`src/rtl/fetch_pkg.sv`:
```
// Shared types and default sizes for the fetch front end.
// Optional call/return support is enabled with FETCH_CALL_EN.
package fetch_pkg;

  localparam int ADDR_W_D   = 4;
  localparam int INSTR_W_D  = 9;
  localparam int RESET_PC_D = 0;

  typedef enum logic [1:0] {
    IDLE,
    RUN,
    HALT
  } state_t;

endpackage

```
`src/rtl/fetch_if.sv`:
```
// Instruction handoff bundle between fetch and datapath.
// Valid/ready handshake plus the fetch address of the held instruction.
interface fetch_if
  import fetch_pkg::*;
#(
  parameter int ADDR_W  = ADDR_W_D,
  parameter int INSTR_W = INSTR_W_D
) ();

  logic [INSTR_W-1:0] instr;
  logic               instr_valid;
  logic               instr_ready;
  logic [ADDR_W-1:0]  pc_out;

  modport master (
    output instr,
    output instr_valid,
    output pc_out,
    input  instr_ready
  );

  modport slave (
    input  instr,
    input  instr_valid,
    input  pc_out,
    output instr_ready
  );

endinterface

```
`src/rtl/fetch_pc.sv`:
```
// Fetch program counter: load on redirect, increment on fetch, else hold.
// Wraps silently modulo 2^ADDR_W.
module fetch_pc
  import fetch_pkg::*;
#(
  parameter int ADDR_W   = ADDR_W_D,
  parameter int RESET_PC = RESET_PC_D
) (
  input  logic              clk,
  input  logic              rst_n,
  input  logic              load,
  input  logic [ADDR_W-1:0] load_addr,
  input  logic              inc,
  output logic [ADDR_W-1:0] fpc
);

  // Redirect wins over sequential advance
  always_ff @(posedge clk or negedge rst_n) begin
    if (!rst_n) begin
      fpc <= ADDR_W'(RESET_PC);
    end else if (load) begin
      fpc <= load_addr;
    end else if (inc) begin
      fpc <= fpc + ADDR_W'(1);
    end
  end

endmodule

```
`src/rtl/fetch_unit.sv`:
```
// Fetch stage: IDLE/RUN/HALT control, redirect, and instruction register.
// Define FETCH_CALL_EN to add call_en/ret_en with one return register.
module fetch_unit
  import fetch_pkg::*;
#(
  parameter int ADDR_W   = ADDR_W_D,
  parameter int INSTR_W  = INSTR_W_D,
  parameter int RESET_PC = RESET_PC_D
) (
  input  logic               clk,
  input  logic               rst_n,
  output logic [ADDR_W-1:0]  imem_addr,
  input  logic [INSTR_W-1:0] imem_data,
  fetch_if.master            out,
  input  logic               jump_en,
  input  logic [ADDR_W-1:0]  jump_target,
  input  logic               halt_req,
  input  logic               resume,
`ifdef FETCH_CALL_EN
  input  logic               call_en,
  input  logic               ret_en,
`endif
  output logic               halted
);

  state_t            state;
  state_t            state_nxt;
  logic              redirect;
  logic [ADDR_W-1:0] target;
  logic              fetch;
  logic [ADDR_W-1:0] fpc;

`ifdef FETCH_CALL_EN
  logic [ADDR_W-1:0] ra;

  // Redirect source: jump and call share jump_target, return uses ra
  always_comb begin
    redirect = jump_en | call_en | ret_en;
    target   = (jump_en | call_en) ? jump_target : ra;
  end

  // Return address captured only when call is the winning redirect
  always_ff @(posedge clk or negedge rst_n) begin
    if (!rst_n) begin
      ra <= '0;
    end else if (call_en && !jump_en) begin
      ra <= out.pc_out + ADDR_W'(1);
    end
  end
`else
  // Redirect source: plain jump only
  always_comb begin
    redirect = jump_en;
    target   = jump_target;
  end
`endif

  // State register
  always_ff @(posedge clk or negedge rst_n) begin
    if (!rst_n) begin
      state <= IDLE;
    end else begin
      state <= state_nxt;
    end
  end

  // Next state and fetch enable; fetch needs a free output slot
  always_comb begin
    state_nxt = state;
    fetch     = 1'b0;
    unique case (state)
      IDLE: state_nxt = RUN;
      RUN: begin
        if (halt_req) state_nxt = HALT;
        fetch = !halt_req && !redirect &&
                (!out.instr_valid || out.instr_ready);
      end
      HALT: begin
        if (resume && !halt_req) state_nxt = RUN;
      end
      default: state_nxt = IDLE;
    endcase
  end

  // Instruction register: flush on redirect, refill or drain otherwise
  always_ff @(posedge clk or negedge rst_n) begin
    if (!rst_n) begin
      out.instr       <= '0;
      out.instr_valid <= 1'b0;
      out.pc_out      <= '0;
    end else if (redirect) begin
      out.instr_valid <= 1'b0;
    end else if (fetch) begin
      out.instr       <= imem_data;
      out.pc_out      <= fpc;
      out.instr_valid <= 1'b1;
    end else if (out.instr_ready) begin
      out.instr_valid <= 1'b0;
    end
  end

  fetch_pc #(
    .ADDR_W   (ADDR_W),
    .RESET_PC (RESET_PC)
  ) u_pc (
    .clk       (clk),
    .rst_n     (rst_n),
    .load      (redirect),
    .load_addr (target),
    .inc       (fetch),
    .fpc       (fpc)
  );

  assign imem_addr = fpc;
  assign halted    = (state == HALT);

endmodule
```
`src/flat_wrapper.sv`:
```
// flat-port wrapper written by rule: the top's interface ports become plain ports
module fetch_unit_flat import fetch_pkg::*;
#(
  parameter int ADDR_W   = ADDR_W_D,
  parameter int INSTR_W  = INSTR_W_D,
  parameter int RESET_PC = RESET_PC_D
)
  (clk, rst_n, imem_addr, imem_data, jump_en, jump_target, halt_req, resume, halted, out_instr, out_instr_valid, out_pc_out, out_instr_ready);
  fetch_if #(.ADDR_W(ADDR_W), .INSTR_W(INSTR_W)) out_i ();
  input  logic clk;
  input  logic rst_n;
  output logic [ADDR_W-1:0] imem_addr;
  input  logic [INSTR_W-1:0] imem_data;
  input  logic jump_en;
  input  logic [ADDR_W-1:0] jump_target;
  input  logic halt_req;
  input  logic resume;
  output logic halted;
  output wire logic [$bits(out_i.instr)-1:0] out_instr;
  output wire logic [$bits(out_i.instr_valid)-1:0] out_instr_valid;
  output wire logic [$bits(out_i.pc_out)-1:0] out_pc_out;
  input wire logic [$bits(out_i.instr_ready)-1:0] out_instr_ready;
  assign out_instr = out_i.instr;
  assign out_instr_valid = out_i.instr_valid;
  assign out_pc_out = out_i.pc_out;
  assign out_i.instr_ready = out_instr_ready;
  fetch_unit #(.ADDR_W(ADDR_W), .INSTR_W(INSTR_W), .RESET_PC(RESET_PC)) u_core (.clk(clk), .rst_n(rst_n), .imem_addr(imem_addr), .imem_data(imem_data), .out(out_i), .jump_en(jump_en), .jump_target(jump_target), .halt_req(halt_req), .resume(resume), .halted(halted));
endmodule
```
`config.mk`:
```
export PLATFORM = ihp-sg13g2
export DESIGN_NAME = fetch_unit_flat
export DESIGN_NICKNAME = d
export VERILOG_FILES = /design/src/rtl/fetch_pkg.sv /design/src/rtl/fetch_if.sv /design/src/rtl/fetch_pc.sv /design/src/rtl/fetch_unit.sv /design/src/flat_wrapper.sv
export SDC_FILE = /design/constraint.sdc
export NUM_CORES = 1
export LEC_CHECK = 0
export BUFFER_PORTS_ARGS = -buffer_cell sg13g2_buf_2
export CAP_MARGIN = 40
export CORE_MARGIN = 24
export CORE_UTILIZATION = 38
export DETAILED_ROUTE_END_ITERATION = 10
export PLACE_DENSITY = 0.68
export SLEW_MARGIN = 20
export SYNTH_ARGS = -nofsm -noshare
export SYNTH_HDL_FRONTEND = slang
export SYNTH_HIERARCHICAL = 1
export SYNTH_SLANG_ARGS = --single-unit
```
`constraint.sdc`:
```
create_clock -name clk -period 1.1 [get_ports clk]
set_input_delay 0.165 -clock clk [delete_from_list [all_inputs] [get_ports clk]]
set_output_delay 0.165 -clock clk [all_outputs]
set_load 0.02 [all_outputs]
```
==> summary.md, run 1 <==
The flow ran to the end, and the final reports show no timing, DRC or antenna violations. The logs give 29.72 ps for the setup slack at placement and 0.5118 for the global placer's final weighted congestion. The tools report the sequential element share of the synthesized area as 0.6272. The worst setup path is captured at a register. The share of layout cells above drive strength 1 is 0.4595. The first global-routing pass estimated 4600 µm of wire. Counting stages on the worst path, the most repeated cell is sg13g2_buf_2. Top cell type by total area after synthesis: sg13g2_dfrbpq_1.

For the final wirelength, the log shows 3016 µm. The tools report the total routing resource utilization after global routing as 0.03616. For this block, the initial DRC count from the detailed router was 26. The cell row count is 16, and the total of warnings raised by yosys is 5.

Across the routed clock network, the largest skew measured is 2.215 ps. For the H-tree depth reported by CTS, the log shows 2. Summed over all failing endpoints, the final setup total negative slack is 0 ps. For the max-fanout violation count, the log shows 0.

After synthesis, the mean cell area works out to 24.03 µm². The tap cell count is 0, and the worst max-slew margin expressed relative to the limit is 0.9131. Based on the critical path, the design can be clocked at up to 0.9919 GHz. The layout filler cell count was 237; the clock sink total was 20. The die covers 0.01257 mm². The static leakage power was 129.4 nW. The maximum number of pins on one net before global-route repair was 9; the post-layout worst setup margin was 91.79 ps. The core area is 0.003861 mm², and the half-perimeter wire length after placement is 2543 µm. The tools report the worst vdd rail ir drop as 0.007836 V. In this run the horizontal extent of the chip is 112.1 µm. The number of nets in the synthesized netlist is 84.

The final worst-path cycle share is 0.9166, and the total count of max-transition violations in the final report is 0. Compared with the post-synthesis result, the final layout area differs by 23.69%. The tools report the setup violation total in the final timing report as 0.

In the synthesized netlist, the number of instances is 65. Hold is met by 136.9 ps. The cell at the slowest stage of the critical path is sg13g2_dfrbpq_1.

For the required time of the critical path, the log shows 1170 ps. The tools report the number of optimization iterations in the first detailed-route pass as 4. Yosys attributes the largest share of cell area to sg13g2_dfrbpq_1 (63%), sg13g2_mux2_1 (10%), sg13g2_mux2_2 (5.1%).

Synthesis instantiated 17 different standard cells from the library. In this run the worst path has a maximum fanout of 8. 38 I/O pins were placed.

Transition time of the tightest slew-check pin: 217.9 ps. Power spread over the standard cell area amounts to 1255 mW/mm². The netlist area before placement is 0.001562 mm², and the y dimension of the die is 112.1 µm. For this block, the via count after detailed routing is 636. Setup repair after global routing could not meet its margin everywhere. The tool flagged a number of max-cap violations equal to 0. The top cell types in the final layout, fill and taps aside, are sg13g2_buf_2 (44), sg13g2_dfrbpq_1 (20), sg13g2_mux2_1 (9).

Global routing finished with a remaining overflow of 0. Library cell used as clock root buffer: sg13g2_buf_2. In this design, the stage delay of the slowest critical-path cell is 190 ps. In this run the worst hold path is classified as in2reg. The run gives 0 as the final-report hold violation count. In this run, CTS created clock tree buffers numbering 5. The reg-to-reg setup timing slack was 90 ps.

After clock tree synthesis, the setup repair step added 0 buffers. The maximum buffer depth of the clock tree is 2. For the number of nets in the layout, the log shows 132.

TritonCTS built the clock tree. The setup path with the least slack is of type reg2reg. For the number of design rule violations left after detail routing, the log shows 0. The library cell used most frequently in the layout, excluding fill and tap cells, is sg13g2_buf_2. The logs give 1080 ps for the arrival time at the worst endpoint and 0 for the number of antenna-violating nets in the routed design. Using the TritonRoute via totals, the vias-per-cell ratio works out to 5.730. The worst setup path is launched from a register. For the starting utilization of the core area, the log shows 0.4046. Clock-pin slew was measured on the worst setup and hold paths at 50 ps. The finished cells cover 0.001932 mm². The signal on the critical path passes through nor2_2 -> nand4_1 -> buf_2 -> buf_2 -> mux2_1. Counting I/O delays and the setup requirement, the final critical path takes 1008 ps. Summing all placed instances gives a cell area of 0.001883 mm². The synthesized design contains 20 register bits. The via count of the first global-routing pass was 701; the number of input and output port buffers inserted was 37.

For the worst-skew pair, the clock arrives at the later sink with an insertion delay of 190 ps. 0 antenna diodes ended up in the layout. After detailed routing, the average wire length per cell comes to 27.17 µm.

The top-area cell type share of the netlist area is 0.6272, and the number of antenna violations at the first check in global routing is 0.
worst paths after layout:
kind | start | end | depth (start not counted)
setup / recovery | u_core/state[1] | u_core/out.instr[0] | 5
hold / removal | jump_target[2] | u_core/u_pc/fpc[2] | 3
setup reg to reg | u_core/state[1] | u_core/out.instr[0] | 5
hold reg to reg | u_core/out.instr[6] | u_core/out.instr[6] | 1
max in group asynchronous | rst_n | u_core/state[1] | 2
min in group asynchronous | rst_n | u_core/out.instr[3] | 1
where the power goes:
group / internal (W) / switching [W] / total [W]
Clock: 0.0000902 / 0.000138 / 0.000228
Sequential: 0.00138 / 0.000111 / 0.00149
Combinational: 0.000368 / 0.000340 / 0.000708
Total: 0.00184 / 0.000590 / 0.00243
Yosys cell counts:
master	instances
sg13g2_xor2_1	3
sg13g2_nor2b_1	1
sg13g2_nand2_1	6
sg13g2_buf_16	1
sg13g2_o21ai_1	5
sg13g2_buf_4	1
sg13g2_nand2b_1	3
sg13g2_a21oi_1	2
sg13g2_nor2_2	1
sg13g2_or2_2	1
sg13g2_inv_1	3
sg13g2_xnor2_1	1
sg13g2_nand3_1	2
sg13g2_nand4_1	2
sg13g2_mux2_1	9
sg13g2_dfrbpq_1	20
sg13g2_mux2_2	4
per-stage QoR:
step	cells	power [W]	utilization
after floorplan	65	0.001939	-
after global placement	106	0.002217	0.4878
after detailed placement	106	0.002232	0.4878
after CTS	111	0.002458	0.4995
after global routing	111	0.002561	0.5005
final	111	0.002426	0.5005
per-layer routing:
layer	GRT usage	up-vias	wire length [µm]
Metal1	-	329	-
Metal2	0.08852	302	1599
Metal3	0.05944	5	1389
Metal4	0	0	27
Metal5	0	-	0
critical path: cells and delay by family (launching register included):
family,cells,cell delay [ps]
buf+inv,2,320
simple gates,2,240
flops,1,190
mux,1,140
cell families after synthesis:
group,share of synthesized area
flip-flops,0.6272
AND/OR/NAND/NOR,0.09059
multiplexers,0.1556
AO/OA/AOI/OAI,0.04065
buffers and inverters,0.04878
XOR/XNOR,0.03717
state kept, by name, summed over array words and instances, names as in the netlist:
register                cells
u_core/state                2
u_core/out.instr            9
u_core/u_pc/fpc             4
u_core/out.pc_out           4
u_core/out.instr_valid      1
timing repair:
| item | CTS | global route |
|---|---|---|
| hold buffers | 0 | 0 |
| endpoints found under the setup margin | 0 | 5 |
| gates resized for setup | 0 | 2 |
cell type report:
type	count	area [µm²]	area share
Sequential cell	20	979.8	0.5070
Inverter	3	18.14	0.009390
Multi-Input combinational cell	40	506.2	0.2620
Clock buffer	5	45.36	0.02347
Timing Repair Buffer	43	382.8	0.1981
No activity file was read; power rests on OpenSTA's default activity.
==> run 2, diff against run 1 <==
==> constraint.sdc (replaced) <==
create_clock -name clk -period 1.1 [get_ports clk]
set_input_delay 0.11 -clock clk [delete_from_list [all_inputs] [get_ports clk]]
set_output_delay 0.11 -clock clk [all_outputs]
set_load 0.02 [all_outputs]
==> run 2 against run 1 <==
Compared with the run above:
- critical path depth up 2
- clock power up 3%
- utilization is 0.52 points higher
- highest routed layer unchanged
- non-clock buffer count up 2
- cell area grew 1.0%
==> summary.md, run 2 (synthesized netlist as in run 1, its figures left out) <==
The final instance area came out at 0.001952 mm² (+1.0%). DRC violation total after the first TritonRoute iteration: 76 (+190%). The first-pass GRT wire length came out at 4644 µm (+0.96%). The flip-flop count of the largest register after layout works out to 9 (unchanged). The sort of element at the start of the critical path is a register. The power per standard cell area is 1254 mW/mm² (about the same), and the total count of max-transition violations in the final report is 0 (unchanged). The run gives 1873 µm (+17%) as the wire length on Metal2. The later-pin clock latency in the skew report is 190 ps (about the same), and the global placer's final weighted congestion is 0.5112 (-0.12%). The tools report the wire length on Metal4 as 2 µm (-93%). The part of the power in registers was 0.609 (-0.005). The largest registers in the layout are u_core/out.instr x9, u_core/out.pc_out x4, u_core/u_pc/fpc x4. Starting utilization of the core area: 0.4046 (unchanged).

From synthesis to final layout, the design area changed by 24.97%. The clock sink total was 20 (unchanged); the total overflow reported by the global router was 0 (unchanged). The per-cell routed wire length came out at 29.12 µm (+7.2%). The path type of the worst setup path was reg2reg. The core area was 0.003861 mm² (unchanged); the transition time of the tightest slew-check pin was 239.5 ps (+21.62 ps).

The post-detailed-route via-to-cell ratio came out at 5.407 (-5.6%). The biggest fanout along the worst timing path works out to 4 (-4). The number of antenna violations at the first check in global routing came out at 0 (unchanged). The path class of the tightest hold or removal check is in2reg. Most common library cell in the layout ignoring fill and taps: sg13g2_buf_2. Internal cell power: 0.001842 W (+0.35%).

The library cells used most frequently in the layout, excluding fill and tap cells, are sg13g2_buf_2 (43), sg13g2_dfrbpq_1 (20), sg13g2_mux2_1 (9). The tools report the max-fanout violation count as 0 (unchanged). The switching share of power was 0.2474 (+0.004408).

The total Metal3 wirelength after detailed routing was 1414 µm (+1.8%). The die area is 0.01257 mm² (unchanged), and the worst vdd rail ir drop is 0.007936 V (+1.3%). The tools report the number of antenna-violating nets in the routed design as 0 (unchanged). The H-tree depth reported by CTS was 2 (unchanged). The clock network fraction of total power was 0.096 (+0.002).

The run gives 70.99 ps (-65.90 ps) as the worst hold slack after final layout. The run gives 1090 ps (about the same) as the arrival time at the worst endpoint. The peak clock frequency supported by timing is 0.9820 GHz (-1.0%).

The time the worst path needs with I/O delays and setup came out at 1018 ps (+10.15 ps). The required time of the critical path is 1170 ps (about the same), and the count of placed standard cells including taps is 106 (unchanged). The number of optimization iterations in the first detailed-route pass came out at 3 (-1).

For the final wirelength, the log shows 3290 µm (+9.1%). The tools report the library cell used as clock root buffer as sg13g2_buf_2. Static leakage power: 127.7 nW (-1.2%). The count of inserted antenna diode cells was 0 (unchanged); the share of layout cells above drive strength 1 was 0.4513 (-0.008132). Final worst-path cycle share: 0.9258 (+0.009224).

Half-perimeter wire length after placement: 2702 µm (+6.3%). The cell row count came out at 16 (unchanged). The final-report hold violation count is 0 (unchanged). The maximum number of pins on one net before global-route repair was 9 (unchanged). The via count of the first global-routing pass was 650 (-7.3%); the part of the total power dissipated in combinational logic was 0.295 (+0.003). The tools report the number of nets in the layout as 134 (+1.5%).

The maximum buffer depth of the clock tree was 2 (unchanged). The tools report the total routing resource utilization after global routing as 0.03674 (+0.0005792). The top-level port count was 38 (unchanged). The tools report the setup violation total in the final timing report as 0 (unchanged).

For the total net switching power, the log shows 0.0006058 W (+2.8%). Summed negative setup slack over all endpoints: 0 ps (unchanged). Share of the core filled with cells in the final layout: 0.5056 (+0.005169). The clock transition at the registers of the reported paths works out to 60 ps (about the same). Number of input and output port buffers inserted: 37 (unchanged). The floorplan die width came out at 112.1 µm (unchanged). The tools report the number of design rule violations left after detail routing as 0 (unchanged).

The run finished with clean final reports. For the number of non-filler instances in the completed layout, the log shows 113 (+1.8%). Largest register by flop count: u_core/out.instr. Setup repair after global routing left no endpoint under its margin. The run gives 0 (unchanged) as the max-capacitance violation count.

Critical path endpoint category: a register. The worst clock skew was 3.604 ps (+1.390 ps). TritonCTS built the clock tree. The worst max-slew margin expressed relative to the limit is 0.9045 (-0.008624), and the tap cell count is 0 (unchanged). Number of vias after detailed routing: 611 (-3.9%). The y dimension of the die came out at 112.1 µm (unchanged).

The run gives 5 (unchanged) as the TritonCTS buffer count. The tools report the total placed instance area as 0.001883 mm² (unchanged).
-- run 2: cell types whose count changed in the layout (fill, tap and decap cells not counted) --
cell,delta
sg13g2_buf_1,+2
sg13g2_buf_2,-1
sg13g2_buf_4,+1
-- run 2: metal layers --
metal	vias up	part of all wire	track usage
Metal5	-	0	0
Metal4	0	0.00061	0
Metal2	276	0.57	0.09500
Metal3	2	0.43	0.05654
Metal1	333	-	-
-- run 2: critical path, stage by stage, from the launching register on --
cell and delay (ps):
sg13g2_dfrbpq_1 200, sg13g2_nor2_2 90, sg13g2_nand4_1 190, sg13g2_inv_2 90, sg13g2_buf_1 80, sg13g2_nand2_1 60
sg13g2_xor2_1 110, sg13g2_o21ai_1 80
-- run 2: area by class of cell --
type	count	area [µm²]
multi-input combinational	40	506.2
timing repair buffer	45	402.8
inverter	3	18.14
clock buffer	5	45.36
fill	237	1909
sequential	20	979.8
-- run 2: final timing paths --
check / start / to / slack [ps] / cells past startpoint
max: u_core/state[1] / u_core/u_pc/fpc[1] / 80 / 7
min: jump_target[2] / u_core/u_pc/fpc[2] / 70 / 3
max in group asynchronous: rst_n / u_core/state[1] / 670 / 2
min reg2reg: u_core/out.instr[6] / u_core/out.instr[6] / 320 / 1
min in group asynchronous: rst_n / u_core/out.instr[0] / 120 / 1
max reg2reg: u_core/state[1] / u_core/u_pc/fpc[1] / 80 / 7
-- run 2: metrics by stage --
step / setup slack (ps) / power, W
after floorplan: 1.126 / 0.001939
after global placement: 89.99 / 0.002218
after detailed placement: 82.14 / 0.002238
after CTS: 36.23 / 0.002468
after global routing: 3.718 / 0.002572
final: 81.64 / 0.002448
-- run 2: repair_timing --
item                       CTS  global route
resized for setup            0             3
hold buffers                 0             0
setup endpoints to repair    0             8
setup buffers                0             2
-- run 2: power by group through the flow --
| stage | combinational [W] | sequential, W | clock (W) |
|---|---|---|---|
| after floorplan | 0.000303 | 0.00164 | 0 |
| after global placement | 0.000717 | 0.00150 | 0 |
| after detailed placement | 0.000726 | 0.00151 | 0 |
| after CTS | 0.000728 | 0.00150 | 0.000242 |
| after global routing | 0.000781 | 0.00152 | 0.000267 |
| final | 0.000722 | 0.00149 | 0.000235 |
==> run 3, diff against run 2 <==
--- a/config.mk
+++ b/config.mk
@@ -5,12 +5,13 @@
 export SDC_FILE = /design/constraint.sdc
 export NUM_CORES = 1
 export LEC_CHECK = 0
+export ABC_AREA = 1
 export BUFFER_PORTS_ARGS = -buffer_cell sg13g2_buf_2
 export CAP_MARGIN = 40
 export CORE_MARGIN = 24
 export CORE_UTILIZATION = 38
 export DETAILED_ROUTE_END_ITERATION = 10
-export PLACE_DENSITY = 0.68
+export PLACE_DENSITY = 0.67
 export SLEW_MARGIN = 20
 export SYNTH_ARGS = -nofsm -noshare
 export SYNTH_HDL_FRONTEND = slang
==> run 3 against run 2 <==
Compared with the run above:
- clock power hardly changed
- worst setup slack better by 36 ps
- combinational power decreased by 2%
==> summary.md, run 3 <==
The number of optimization iterations in the first detailed-route pass is 4 (+1). The maximum number of pins on one net before global-route repair was 9 (unchanged). The arrival time at the worst endpoint was 1060 ps (-30 ps). The biggest fanout along the worst timing path was 8 (+4); the post-synthesis instance total was 102 (+57%). Maximum buffer depth of the clock tree: 2 (unchanged).

The per-cell routed wire length was 24.74 µm (-15%). In this run the worst setup path begins at u_core/state[0]. The global placer's final weighted congestion came out at 0.5067 (-0.88%).

The transition time of the tightest slew-check pin is 230.8 ps (-8.671 ps), and the mean instance size in the synthesized netlist is 16.38 µm² (-32%). The sequential element share of the synthesized area is 0.5864 (-0.04082), and the max-fanout violation count is 0 (unchanged). The max-capacitance violation count is 0 (unchanged), and the number of vias after detailed routing is 822 (+35%).

The clock transition at the registers of the reported paths is 60 ps (about the same), and the half-perimeter wire length after placement is 3035 µm (+12%). The netlist area before placement was 0.001671 mm² (+7.0%). The largest register by flop count was u_core/out.instr. Number of nets in the layout: 170 (+27%). The critical path ends at u_core/u_pc/fpc[1]. The required time of the critical path was 1180 ps (about the same). The total of flip-flops plus latches after synthesis works out to 20 (unchanged). Core area: 0.004006 mm² (+3.8%). The share of layout cells above drive strength 1 works out to 0.3490 (-0.1023).

The die area was 0.01307 mm² (+4.0%). Total overflow reported by the global router: 0 (unchanged). The run gives 826 (+27%) as the via count of the first global-routing pass.

The starting utilization of the core area was 0.4171 (+0.01251). The tools report the total of warnings raised by yosys as 5 (unchanged). Path type of the worst setup path: reg2reg. The run finished with clean final reports. The peak clock frequency supported by timing came out at 1.018 GHz (+3.7%). Relative to the synthesized area, the layout overhead comes to 24.43%. The total power of the final layout is 0.002415 W (-1.4%), and the number of different library cells in the post-synthesis netlist is 17 (unchanged). Reg-to-reg setup timing slack: 120 ps (+40 ps). Path type of the worst min-delay path: in2reg. The run gives 126.9 nW (-0.65%) as the static leakage power. The critical path endpoint category is a register. The count of buffers added by post-CTS timing repair for setup is 0 (unchanged). Number of gates given a new drive strength after cts: 0 (unchanged). In this run the critical register-to-register path is launched from u_core/state[0].

The number of design rule violations left after detail routing was 0 (unchanged). Final worst-path cycle share: 0.8931 (-0.03270). Top cell type by total area after synthesis: sg13g2_dfrbpq_1. Setup repair after global routing left no endpoint under its margin. The flip-flop count of the largest register after layout was 9 (unchanged); the first-pass GRT wire length was 5500 µm (+18%). By area the synthesized netlist is led by sg13g2_dfrbpq_1 (59%), sg13g2_nand2_1 (14%), sg13g2_nand3_1 (8.7%). The number of antenna-violating nets in the routed design was 0 (unchanged). The worst reg-to-reg path cell count is 9 (+2), and the later-pin clock latency in the skew report is 190 ps (about the same). In the final layout, the registers with the most flip-flops are u_core/out.instr x9, u_core/out.pc_out x4, u_core/u_pc/fpc x4. The library cell used most frequently in the layout, excluding fill and tap cells, is sg13g2_buf_2. Floorplan die width: 114.3 µm (+2.0%).

The y dimension of the die was 114.3 µm (+2.0%). The tools report the worst max-slew margin expressed relative to the limit as 0.9080 (+0.003458). The power per standard cell area was 1162 mW/mm² (-7.4%).

The run gives 2 (unchanged) as the H-tree depth reported by CTS. Ranked by instance count, the synthesized netlist is headed by sg13g2_nand2_1 (33), sg13g2_dfrbpq_1 (20), sg13g2_nand3_1 (16), sg13g2_inv_1 (8), sg13g2_nor2_2 (4). Cell row count: 16 (unchanged). For this run, the leading register cell type out of synthesis is sg13g2_dfrbpq_1. The number of antenna violations at the first check in global routing is 0 (unchanged). The endpoint identified for the worst register-to-register timing path is u_core/u_pc/fpc[1]. The setup violation total in the final timing report was 0 (unchanged). The number of buffers added to fix hold violations after cts was 0 (unchanged). The time the worst path needs with I/O delays and setup is 982.4 ps (-35.97 ps), and the worst vdd rail ir drop is 0.01172 V (+48%). The run gives 0 (unchanged) as the count of inserted antenna diode cells.

STA classifies the critical path startpoint as a register. Library cell used as clock root buffer: sg13g2_buf_2. TritonCTS built the clock tree. The total routing resource utilization after global routing was 0.04195 (+0.005212).

The post-detailed-route via-to-cell ratio is 5.517 (+2.0%). The top-area cell type share of the netlist area is 0.5864 (-0.04082). The tap cell count is 0 (unchanged), and the summed negative setup slack over all endpoints is 0 ps (unchanged). The final-report hold violation count came out at 0 (unchanged). The number of nets produced by synthesis was 121 (+44%); the top-level port count was 38 (unchanged). The number of input and output port buffers inserted was 37 (unchanged).

In the layout the commonest cells are sg13g2_buf_2 (43), sg13g2_nand2_1 (33), sg13g2_dfrbpq_1 (20). The tools report the DRC violation total after the first TritonRoute iteration as 34 (-55%). For the clock sink total, the log shows 20 (unchanged). The logs give 5 (unchanged) for the TritonCTS buffer count and 6.822 ps (+3.217 ps) for the worst clock skew. The most frequent cell after synthesis was sg13g2_nand2_1. The logs give 0 (unchanged) for the total count of max-transition violations in the final report and 3687 µm (+12%) for the final wirelength.
run 3: cell count changes in the layout (fill, tap and decap cells not counted), sizes merged, moves of 3 or more:
cell    previous run  this run
nand2b             3         0
nand2              6        35
a22oi              0         3
nor2               1         7
o21ai              5         2
mux2              13         0
nand3              2        16
inv                3         9
run 3: cell families after synthesis:
group | share of synthesized area
XOR/XNOR | 0.008687
buffers and inverters | 0.04995
AO/OA/AOI/OAI | 0.04119
AND/OR/NAND/NOR | 0.3138
flip-flops | 0.5864
run 3: stage by stage:
stage,utilization,instances,setup slack [ps],hold WS (ps),instance area (µm²)
4_1_cts,0.5186,149,68.17,72.96,2077
6_report,0.5190,149,117.6,90.92,2079
3_3_place_gp,0.5072,144,129.4,275.4,2032
2_1_floorplan,-,102,85.06,162.7,1671
3_5_place_dp,0.5072,144,95.21,278.5,2032
5_1_grt,0.5190,149,1.251,55.99,2079
run 3: cell type report:
type,count,area (µm²)
fillers,252,1927
flip-flops and latches,20,979.8
multi-input cells,70,607.8
repair buffers,45,395.5
inverters,9,50.80
clock buffers,5,45.36
run 3: power by group:
group	switching [W]	total [W]	internal (W)
registers	0.000106	0.00147	0.00137
clock network	0.000146	0.000236	0.0000904
logic	0.000430	0.000705	0.000275
run 3: critical path: stages (launching register included):
cell and delay, ps:
sg13g2_dfrbpq_1 210, sg13g2_inv_1 60, sg13g2_nor3_2 100, sg13g2_nand2_2 140, sg13g2_inv_1 90, sg13g2_inv_2 50, sg13g2_nor2_2 60, sg13g2_inv_1 50
sg13g2_nor2_1 70, sg13g2_nor3_2 50
run 3: how the worst min path moves through the flow:
stage / start / cells after the start / end
after floorplan: jump_en / 1 / u_core/out.instr_valid
final: imem_data[4] / 3 / u_core/out.instr[4]
after global placement: u_core/out.instr[0] / 2 / u_core/out.instr[0]
after global routing: imem_data[4] / 3 / u_core/out.instr[4]
after CTS: imem_data[4] / 3 / u_core/out.instr[4]
after detailed placement: u_core/out.instr[1] / 2 / u_core/out.instr[1]
run 3: layer usage:
metal | vias to the layer above | track usage | wire, µm
Metal1 | 443 | - | -
Metal2 | 369 | 0.09874 | 1779
Metal3 | 10 | 0.07202 | 1875
Metal4 | 0 | 0 | 31
Metal5 | - | 0 | 0
